### src/rtl/dpic_sram_arbiter.sv
`timescale 1ns/1ps
// Two-port (LSU = port 0, IFU = port 1) arbiter/sequencer in front of the single-port DPI-C SRAM.
// One access in flight at a time; define DPIC_SRAM_ARB_RR_EN for round-robin, else port 0 has fixed priority.
module dpic_sram_arbiter #(
  parameter int ADDR_WIDTH = 32,
  parameter int DATA_WIDTH = 32
) (
  input  logic                    clk,
  input  logic                    rst,
  input  logic                    m0_req_valid,
  output logic                    m0_req_ready,
  input  logic [ADDR_WIDTH-1:0]   m0_req_addr,
  input  logic [DATA_WIDTH/8-1:0] m0_req_wmask,
  input  logic [1:0]              m0_req_size,
  input  logic [DATA_WIDTH-1:0]   m0_req_wdata,
  output logic                    m0_resp_valid,
  input  logic                    m0_resp_ready,
  output logic [DATA_WIDTH-1:0]   m0_resp_rdata,
  input  logic                    m1_req_valid,
  output logic                    m1_req_ready,
  input  logic [ADDR_WIDTH-1:0]   m1_req_addr,
  input  logic [DATA_WIDTH/8-1:0] m1_req_wmask,
  input  logic [1:0]              m1_req_size,
  input  logic [DATA_WIDTH-1:0]   m1_req_wdata,
  output logic                    m1_resp_valid,
  input  logic                    m1_resp_ready,
  output logic [DATA_WIDTH-1:0]   m1_resp_rdata,
  output logic                    sram_en,
  output logic [ADDR_WIDTH-1:0]   sram_addr,
  output logic [DATA_WIDTH/8-1:0] sram_wmask,
  output logic [1:0]              sram_size,
  output logic [DATA_WIDTH-1:0]   sram_wdata,
  input  logic [DATA_WIDTH-1:0]   sram_rdata
);

  localparam int MW = DATA_WIDTH / 8;

  typedef enum logic [1:0] {S_IDLE = 2'd0, S_ISSUE = 2'd1, S_RESP = 2'd2} state_t;

  state_t                r_state;
  state_t                w_state_nxt;
  logic                  r_owner;
  logic [ADDR_WIDTH-1:0] r_addr;
  logic [MW-1:0]         r_wmask;
  logic [1:0]            r_size;
  logic [DATA_WIDTH-1:0] r_wdata;
  logic                  w_gnt0;
  logic                  w_gnt1;
  logic                  w_accept;
  logic                  w_resp_done;
  logic [DATA_WIDTH-1:0] w_rdata;

`ifdef DPIC_SRAM_ARB_RR_EN
  logic r_rr_ptr;

  // Pointer hands the next tie to the port that did not just win.
  always_ff @(posedge clk or posedge rst) begin
    if (rst) begin
      r_rr_ptr <= 1'b0;
    end else if (w_accept) begin
      r_rr_ptr <= ~w_gnt1;
    end
  end

  always_comb begin
    w_gnt0 = 1'b0;
    w_gnt1 = 1'b0;
    if (r_state == S_IDLE && !rst) begin
      if (r_rr_ptr) begin
        w_gnt1 = m1_req_valid;
        w_gnt0 = m0_req_valid & ~m1_req_valid;
      end else begin
        w_gnt0 = m0_req_valid;
        w_gnt1 = m1_req_valid & ~m0_req_valid;
      end
    end
  end
`else
  always_comb begin
    w_gnt0 = 1'b0;
    w_gnt1 = 1'b0;
    if (r_state == S_IDLE && !rst) begin
      w_gnt0 = m0_req_valid;
      w_gnt1 = m1_req_valid & ~m0_req_valid;
    end
  end
`endif

  assign w_accept    = w_gnt0 | w_gnt1;
  assign w_resp_done = (r_state == S_RESP) && (r_owner ? m1_resp_ready : m0_resp_ready);
  assign w_rdata     = (r_wmask == '0) ? sram_rdata : '0;

  always_ff @(posedge clk or posedge rst) begin
    if (rst) begin
      r_state <= S_IDLE;
    end else begin
      r_state <= w_state_nxt;
    end
  end

  // Fields are captured only on the accepting edge; later input changes are ignored.
  always_ff @(posedge clk or posedge rst) begin
    if (rst) begin
      r_owner <= 1'b0;
      r_addr  <= '0;
      r_wmask <= '0;
      r_size  <= '0;
      r_wdata <= '0;
    end else if (w_accept) begin
      r_owner <= w_gnt1;
      r_addr  <= w_gnt1 ? m1_req_addr  : m0_req_addr;
      r_wmask <= w_gnt1 ? m1_req_wmask : m0_req_wmask;
      r_size  <= w_gnt1 ? m1_req_size  : m0_req_size;
      r_wdata <= w_gnt1 ? m1_req_wdata : m0_req_wdata;
    end
  end

  always_comb begin
    w_state_nxt = r_state;
    case (r_state)
      S_IDLE:  if (w_accept) w_state_nxt = S_ISSUE;
      S_ISSUE: w_state_nxt = S_RESP;
      S_RESP:  if (w_resp_done) w_state_nxt = S_IDLE;
      default: w_state_nxt = S_IDLE;
    endcase
  end

  always_comb begin
    m0_req_ready  = w_gnt0;
    m1_req_ready  = w_gnt1;
    m0_resp_valid = 1'b0;
    m1_resp_valid = 1'b0;
    m0_resp_rdata = '0;
    m1_resp_rdata = '0;
    sram_en       = 1'b0;
    sram_addr     = '0;
    sram_wmask    = '0;
    sram_size     = '0;
    sram_wdata    = '0;
    case (r_state)
      S_ISSUE: begin
        sram_en    = 1'b1;
        sram_addr  = r_addr;
        sram_wmask = r_wmask;
        sram_size  = r_size;
        sram_wdata = r_wdata;
      end
      S_RESP: begin
        if (r_owner) begin
          m1_resp_valid = 1'b1;
          m1_resp_rdata = w_rdata;
        end else begin
          m0_resp_valid = 1'b1;
          m0_resp_rdata = w_rdata;
        end
      end
      default: ;
    endcase
  end

endmodule

### config.mk
export PLATFORM = asap7
export DESIGN_NAME = dpic_sram_arbiter
export DESIGN_NICKNAME = d
export VERILOG_FILES = /design/src/rtl/dpic_sram_arbiter.sv
export SDC_FILE = /design/constraint.sdc
export NUM_CORES = 1
export LEC_CHECK = 0
export ABC_CLOCK_PERIOD_IN_PS = 630
export BUFFER_PORTS_ARGS = -buffer_cell BUFx2_ASAP7_75t_R
export CORE_UTILIZATION = 38
export CORNER = WC
export DETAILED_ROUTE_END_ITERATION = 10
export PLACE_DENSITY_LB_ADDON = 0.25
export SLEW_MARGIN = 15
export SYNTH_ARGS = -nofsm -noshare
export SYNTH_HDL_FRONTEND = slang
export SYNTH_SLANG_ARGS = --single-unit
### constraint.sdc
# times in ps, capacitances in fF
create_clock -name clk -period 630 [get_ports clk]
set_clock_uncertainty 15 [all_clocks]
set_input_delay 94.5 -clock clk [delete_from_list [all_inputs] [get_ports clk]]
set_output_delay 94.5 -clock clk [all_outputs]
set_load 1 [all_outputs]
==> results_dict.tcl, run 1 <==
set metrics [dict create \
    required_ps 521 \
    power_frac_comb_pct 57.8 \
    gp_congestion 0.535 \
    diodes 0 \
    setup_viol 0 \
    fmax_ghz 1.64 \
    clockRootBuffer "BUFx4" \
    fin_total_pwr_uw 675 \
    slowest_delay_ps 126 \
    hp-class "in2async" \
    leakage_uw 1.36 \
    design.die.area_um2 319 \
    start_util_pct 38.6 \
    worst_pin_slew_ps 254 \
    drt-m2-wl_um 1030 \
    path_clk_slew_ps 36 \
    num-nets-final 1175 \
    ir_drop_mv 2.68 \
    max-clock-path-buffers 2 \
    drive_above_1_share_pct 63.0 \
    grt_pass1_wl_um 4000 \
    numPortBuffers 316 \
    fp-row-count 58 \
    syn_inst 663 \
    clkPwrFrac_pct 11.2 \
    cts_hold_buf 0 \
    fin_crit_ps 610 \
    grt_max_degree 72 \
    yosysSeqAreaShare_pct 29.0 \
    avgViaCountPerCell 7.04 \
    path_cells "AND2x2 > BUFx8 > AND4x1 > BUFx2" \
    p_per_area_nw_per_um2 5500 \
    cts_resized 0 \
    ant_nets 0 \
    wl_m3_um 1180 \
    p_int_uw 430 \
    core_area_um2 248 \
    holdWs_ps 6.28 \
    slew_viol_final 0 \
    start_kind "flop" \
    period_share_pct 96.9 \
    crit_fanout 71 \
    cts.sinks 73 \
    synth-seq-cells 73 \
    finalCoreUtilization_pct 49.6 \
    power_frac_seq_pct 30.9 \
    arrival_ps 501 \
    clkLatencyLatePin_ps 93 \
    hpwl_um 1890 \
    netlist_area_um2 95.5 \
    numCtsBuffers 9 \
    dr_total_vias 7867 \
    report.final.hold_viol_count 0 \
    slowest_stage "DFFASRHQNx1" \
    crit_type "reg2out" \
    status "finished, final reports clean" \
    die_width_um 17.9 \
    rr_startpoint "r_state[0]" \
    swShare_pct 36.2 \
    grt_util_all_layers_pct 9.89 \
    firstDrtPassIters 4 \
    cts_setup_buffers 0 \
    syn_area_per_cell_um2 0.144 \
    syn_to_final_growth_pct 28.5 \
    overflow 0 \
    rsz0062_at_grt "false" \
    ios 317 \
    maxCapViolations 0 \
    tns_ps 0 \
    drtIter0Drc 154 \
    place_ws_ps 118 \
    crit_path_end_kind "output pin" \
    cts_tree "built" \
    crit_start "r_state[0]" \
    routed-wl-m4_um 392 \
    routed_wl_um 2730 \
    synth_warnings 1 \
    htree_levels 3 \
    slew-limit-headroom_pct 20.5 \
    fin_ws_ps 19.7 \
    die_h_um 17.9 \
    drc 0 \
    wl_per_cell_um 2.44 \
    yosysUniqueCellTypes 16 \
    switchingPower_uw 244 \
    first_global_vias 7384 \
]
-- flip-flops by register name (all words and copies together) (netlist names) --
name,count
r_addr,32
r_owner,1
r_size,2
r_state,2
r_wdata,32
r_wmask,4
-- metal layers --
metal	track usage [%]	share of wire, %	up-vias
M6	0	0	0
M2	22.7	38	4172
M4	5.11	14	138
M5	3.23	4.6	0
M3	17.9	43	626
M1	-	-	2931
M7	0	0	-
-- cell usage after synthesis --
| cell | number | area share [%] |
|---|---|---|
| TIEHIx1 | 1 | 0.046 |
| OAI21x1 | 1 | 0.12 |
| AND2x2 | 67 | 6.1 |
| NAND3x2 | 1 | 0.31 |
| INVx1 | 78 | 3.6 |
| AND4x1 | 4 | 0.43 |
| DFFASRHQNx1 | 73 | 29 |
| AO31x2 | 70 | 17 |
| OA31x2 | 70 | 16 |
| OA21x2 | 70 | 7.5 |
| OR4x1 | 1 | 0.11 |
| AND3x1 | 142 | 13 |
| AO21x1 | 2 | 0.18 |
| BUFx2 | 69 | 5.3 |
| OR2x2 | 2 | 0.18 |
| BUFx3 | 12 | 1.1 |
-- stage by stage --
stage	area (um2)	cells
floorplan	98.7	735
global placement	121	1102
detailed placement	121	1102
CTS	123	1117
global route	123	1117
finish	123	1117
-- path summary, 6_finish.rpt --
| check | end | slack [ps] | cells after the start |
|---|---|---|---|
| max in group asynchronous | r_wdata[18] | 414 | 3 |
| worst min register to register | r_addr[7] | 110 | 3 |
| worst min-delay path | r_state[1] | 6 | 2 |
| min in group clk | r_state[1] | 23 | 3 |
| worst max-delay path | m1_req_ready | 20 | 4 |
| worst max register to register | r_wdata[15] | 155 | 4 |
-- logic make-up (layout without fill, tap and decap cells) --
family,Yosys count,after routing,share of synthesized area [%]
and+or+nand+nor,217,217,20.2
AOI/OAI and AO/OA,213,213,40.9
buffers and inverters,159,425,9.93
DFF,73,73,29.0
other,1,73,0.0458
-- power groups by stage --
stage | clock (uW) | sequential, uW | combinational (uW)
after floorplan | 0 | 210 | 316
after global placement | 0 | 212 | 389
after detailed placement | 0 | 213 | 389
after CTS | 77.6 | 209 | 392
after global routing | 80.7 | 212 | 408
final | 75.9 | 209 | 390
-- worst max-delay path: cells and delay by family (launching register included) --
family / cells / cell delay (ps)
buffers and inverters: 2 / 125
and+or+nand+nor: 2 / 131
DFF: 1 / 126
-- final cells by class --
class	instances	area [um2]
clock buffer	14	1.65
sequential	73	27.7
clock inverter	1	0.0875
timing repair buffer	332	24.9
fill	1352	125
multi-input combinational	430	58.3
inverter	78	3.54
tie	73	3.19
tap	116	3.38
-- cells in the final DEF, fill, tap and decap left out, types with 3 or more instances in the layout --
master / n
AND2x2: 67
AND3x1: 142
AND4x1: 4
AO31x2: 70
BUFx2: 319
BUFx3: 5
BUFx4: 9
BUFx5: 4
BUFx6f: 5
DFFASRHQNx1: 73
INVx1: 74
INVx3: 3
OA21x2: 70
OA31x2: 70
TIEHIx1: 73
No activity file was read; power rests on OpenSTA's default activity.
==> run 2: changes to the inputs <==
Settings changed: PLACE_DENSITY_LB_ADDON 0.25 to 0.15.
==> results_dict.tcl, run 2 (same netlist as run 1, synthesis figures left out) <==
set metrics [dict create \
    status "finished, final reports clean" \
    max-clock-path-buffers 2 \
    required_ps 521 \
    fp-row-count 58 \
    crit_path_end_kind "output pin" \
    layout.cells.non_filler 1124 \
    drtIter0Drc 180 \
    die_h_um 17.9 \
    arrival_ps 487 \
    die_width_um 17.9 \
    clockRootBuffer "BUFx4" \
    p_per_area_nw_per_um2 5480 \
    design.die.area_um2 319 \
    hp-class "in2async" \
    grt_pass1_wl_um 4110 \
    maxCapViolations 0 \
    drive_above_1_share_pct 63.3 \
    gp_congestion 0.571 \
    cp_common_cell "BUFx2" \
    r2r_slack_ps 107 \
    syn_to_final_growth_pct 29.1 \
    tns_ps 0 \
    rr_startpoint "r_state[0]" \
    slowest_stage "DFFASRHQNx1" \
    setup_viol 0 \
    numCtsBuffers 9 \
    ant_nets 0 \
    fin_crit_ps 596 \
    ir_drop_mv 2.40 \
    period_share_pct 94.6 \
    clkLatencyLatePin_ps 92 \
    crit_fanout 32 \
    hpwl_um 1990 \
    cts_tree "built" \
    htree_levels 3 \
    mostFrequentLayoutCells "326 x BUFx2, 142 x AND3x1, 74 x INVx1, 73 x DFFASRHQNx1, 73 x TIEHIx1" \
    placed_cell_area_um2 121 \
    crit_type "reg2out" \
    wl_per_cell_um 2.48 \
    leakage_uw 1.37 \
    ios 317 \
    cts_hold_buf 0 \
    overflow 0 \
    grt_util_all_layers_pct 10.2 \
    r2r_end "r_wdata[11]" \
    report.final.hold_viol_count 0 \
    routed-wl-m4_um 369 \
    fin_area_um2 123 \
    wl_m3_um 1180 \
    start_util_pct 38.6 \
    slew-limit-headroom_pct 19.5 \
    first_global_vias 7390 \
    rsz0062_at_grt "false" \
    cts_resized 0 \
    slew_viol_final 0 \
    firstDrtPassIters 4 \
    drc 0 \
    reg2reg_depth 4 \
    drt-m2-wl_um 1080 \
    routed_wl_um 2790 \
    path_clk_slew_ps 35 \
    dp_cells 1106 \
    grt_max_degree 71 \
    path_cells "INVx1 > AND4x1 > BUFx2 > AND2x2 > BUFx2" \
    core_area_um2 248 \
    avgViaCountPerCell 7.02 \
    slowest_delay_ps 108 \
    num-nets-final 1181 \
    cts_setup_buffers 0 \
    worst_pin_slew_ps 258 \
    final_common_cell "BUFx2" \
    numPortBuffers 316 \
    reg_top3 "r_addr (32), r_wdata (32), r_wmask (4)" \
    fmax_ghz 1.68 \
    cts.sinks 73 \
    diodes 0 \
    num-fill-cells 1349 \
    start_kind "flop" \
    dr_total_vias 7886 \
    crit_start "r_state[1]" \
]
[run 2: cell types whose count changed in the layout (fill, tap and decap cells not counted), moves of 2 or more]
cell	previous run	this run
BUFx12	0	2
BUFx2	319	326
BUFx5	4	7
BUFx6f	5	1
[run 2: power breakdown]
part           switching (uW)  total, uW  internal (uW)
clock                    38.3       79.0           40.6
combinational             188        389            200
sequential               16.9        209            192
[run 2: layer usage]
layer	share of wire [%]	GRT usage [%]
M2	39	23.2
M3	42	18.3
M4	13	4.97
M5	5.7	3.89
M6	0	0
M7	0	0
[run 2: critical path, delay by kind of cell, from the launching register on]
kind / cells / cell delay [ps]
buffers and inverters: 3 / 166
flip-flops: 1 / 108
AND/OR/NAND/NOR: 2 / 113
[run 2: worst max path at each step]
stage	slack, ps	endpoint
3_3_place_gp	131	r_wdata[31]
4_1_cts	28	m1_resp_rdata[15]
6_report	34	m1_resp_rdata[24]
2_1_floorplan	61	r_addr[0]
3_5_place_dp	129	r_addr[16]
5_1_grt	5	m1_resp_rdata[24]
[run 2: final cells by class]
class | instances | area (um2) | area share [%]
clock inverters | 1 | 0.0729 | 0.0591
inverters | 78 | 3.54 | 2.87
multi-input cells | 430 | 58.3 | 47.3
well taps | 116 | 3.38 | 2.74
repair buffers | 338 | 25.4 | 20.6
tie cells | 73 | 3.19 | 2.59
flip-flops and latches | 73 | 27.7 | 22.4
clock buffers | 15 | 1.79 | 1.45
[run 2: through the flow]
step	total power (uW)	utilization, %	hold slack, ps	worst slack (ps)
after detailed placement	601	48.9	110	129
after floorplan	526	-	99.0	60.8
after global placement	601	48.9	110	131
after global routing	702	49.8	19.3	4.88
after CTS	680	49.6	23.3	27.7
final	677	49.8	24.1	33.8
==> run 3: changes to the inputs <==
--- a/config.mk
+++ b/config.mk
@@ -8,4 +8,7 @@
 export ABC_CLOCK_PERIOD_IN_PS = 630
 export BUFFER_PORTS_ARGS = -buffer_cell BUFx2_ASAP7_75t_R
+export CELL_PAD_IN_SITES_DETAIL_PLACEMENT = 1
+export CELL_PAD_IN_SITES_GLOBAL_PLACEMENT = 1
+export CORE_MARGIN = 1
 export CORE_UTILIZATION = 38
 export CORNER = WC
--- a/constraint.sdc
+++ b/constraint.sdc
@@ -4,3 +4,3 @@
 set_input_delay 94.5 -clock clk [delete_from_list [all_inputs] [get_ports clk]]
 set_output_delay 94.5 -clock clk [all_outputs]
-set_load 1 [all_outputs]
+set_load 10 [all_outputs]
==> results_dict.tcl, run 3 (same netlist as run 1, synthesis figures left out) <==
set metrics [dict create \
    status "finished, final reports clean" \
    report.final.hold_viol_count 0 \
    dr_total_vias 8049 \
    period_share_pct 96.9 \
    rsz0062_at_grt "false" \
    finalCoreUtilization_pct 50.3 \
    routed_wl_um 2900 \
    die_width_um 17.9 \
    multi_input_area_um2 58.3 \
    slew-limit-headroom_pct 21.0 \
    design.die.area_um2 319 \
    seqCellArea_um2 27.7 \
    required_ps 521 \
    fin_crit_ps 610 \
    hp-class "in2async" \
    slew_viol_final 0 \
    worst_pin_slew_ps 253 \
    syn_to_final_growth_pct 30.4 \
    num-fill-cells 1731 \
    wl_m3_um 1360 \
    crit_path_end_kind "output pin" \
    ir_drop_mv 3.06 \
    setup_viol 0 \
    grt_util_all_layers_pct 10.6 \
    crit_fanout 36 \
    cts_setup_buffers 0 \
    arrival_ps 501 \
    routed-wl-m4_um 272 \
    ant_nets 0 \
    r2r_slack_ps 143 \
    drive_above_1_share_pct 63.4 \
    slowest_delay_ps 136 \
    max-clock-path-buffers 2 \
    start_kind "flop" \
    fin_total_pwr_uw 804 \
    drtIter0Drc 171 \
    first_global_vias 7559 \
    cts_tree "built" \
    p_per_area_nw_per_um2 6460 \
    wl_per_cell_um 2.57 \
    hpwl_um 2050 \
    drc 0 \
    path_clk_slew_ps 37 \
    grt_pass1_wl_um 4290 \
    start_util_pct 38.6 \
    numPortBuffers 316 \
    maxCapViolations 0 \
    clkLatencyLatePin_ps 93 \
    crit_type "reg2out" \
    final_common_cell "BUFx2" \
    leakage_uw 1.40 \
    worst-path-buf-inv 3 \
    reg_top3 "r_addr (32), r_wdata (32), r_wmask (4)" \
    firstDrtPassIters 4 \
    die_h_um 17.9 \
    crit_family "buffers and inverters" \
    mostFrequentLayoutCells "322 x BUFx2, 142 x AND3x1, 74 x INVx1, 73 x DFFASRHQNx1, 73 x TIEHIx1" \
    overflow 0 \
    drt-m2-wl_um 1100 \
    ios 317 \
    diodes 0 \
    tns_ps 0 \
    avgViaCountPerCell 7.15 \
    numCtsBuffers 9 \
    fmax_ghz 1.64 \
    num-nets-final 1183 \
    cts.sinks 73 \
    clockRootBuffer "BUFx4" \
    path_cells "INVx4 > BUFx6f > AND3x1 > BUFx2" \
    grt_max_degree 79 \
    gp_congestion 0.546 \
    htree_levels 3 \
    fp-row-count 58 \
    slowest_stage "DFFASRHQNx1" \
    core_area_um2 248 \
]
run 3: cell types whose count changed in the layout (fill, tap and decap cells not counted), sizes merged:
cell,previous run,this run
INV,79,81
run 3: metrics by stage:
step	setup slack [ps]	hold WS, ps	instances	instance area (um2)
2_1_floorplan	60.8	99.3	735	98.7
3_3_place_gp	106	108	1104	121
3_5_place_dp	105	107	1104	121
4_1_cts	2.43	23.2	1121	123
5_1_grt	0.750	18.7	1126	125
6_report	19.7	27.9	1126	125
run 3: area by class of cell:
cell class                 instances  area share, %
clock buffer                      13           1.18
inverter                          78           2.87
multi-input combinational        430           46.8
tap                              116           2.72
tie                               73           2.56
sequential                        73           22.2
clock inverter                     3          0.211
timing repair buffer             340           21.4
run 3: timing repair:
item                       CTS  global route
setup endpoints to repair    0            70
hold buffers                 1             0
hold endpoints to repair     5             0
gates resized for setup      0             2
run 3: worst paths after layout:
kind	cells past startpoint	to	start
max	4	sram_addr[5]	r_state[0]
min	3	r_wmask[1]	rst
max reg2reg	4	r_addr[15]	r_state[0]
min reg2reg	3	r_addr[19]	r_addr[19]
max in group asynchronous	4	r_wdata[0]	rst
min in group clk	3	r_state[1]	m0_resp_ready
run 3: where the power goes:
| group | switching [uW] | internal [uW] | leakage, uW |
|---|---|---|---|
| logic | 307 | 214 | 1.18 |
| registers | 17.0 | 192 | 0.192 |
| clock network | 39.4 | 34.8 | 0.0295 |
run 3: worst register-to-register path, delay by kind of cell (launching register included):
kind,cells,stage delay [ps]
buf+inv,1,133
flops,1,131
compound gates,2,115
simple gates,1,64
run 3: per-layer routing:
| metal | track usage, % | part of all wire, % |
|---|---|---|
| M4 | 3.82 | 9.4 |
| M2 | 23.4 | 38 |
| M3 | 20.6 | 47 |
| M6 | 0 | 0 |
| M7 | 0 | 0 |
| M5 | 4.05 | 5.6 |
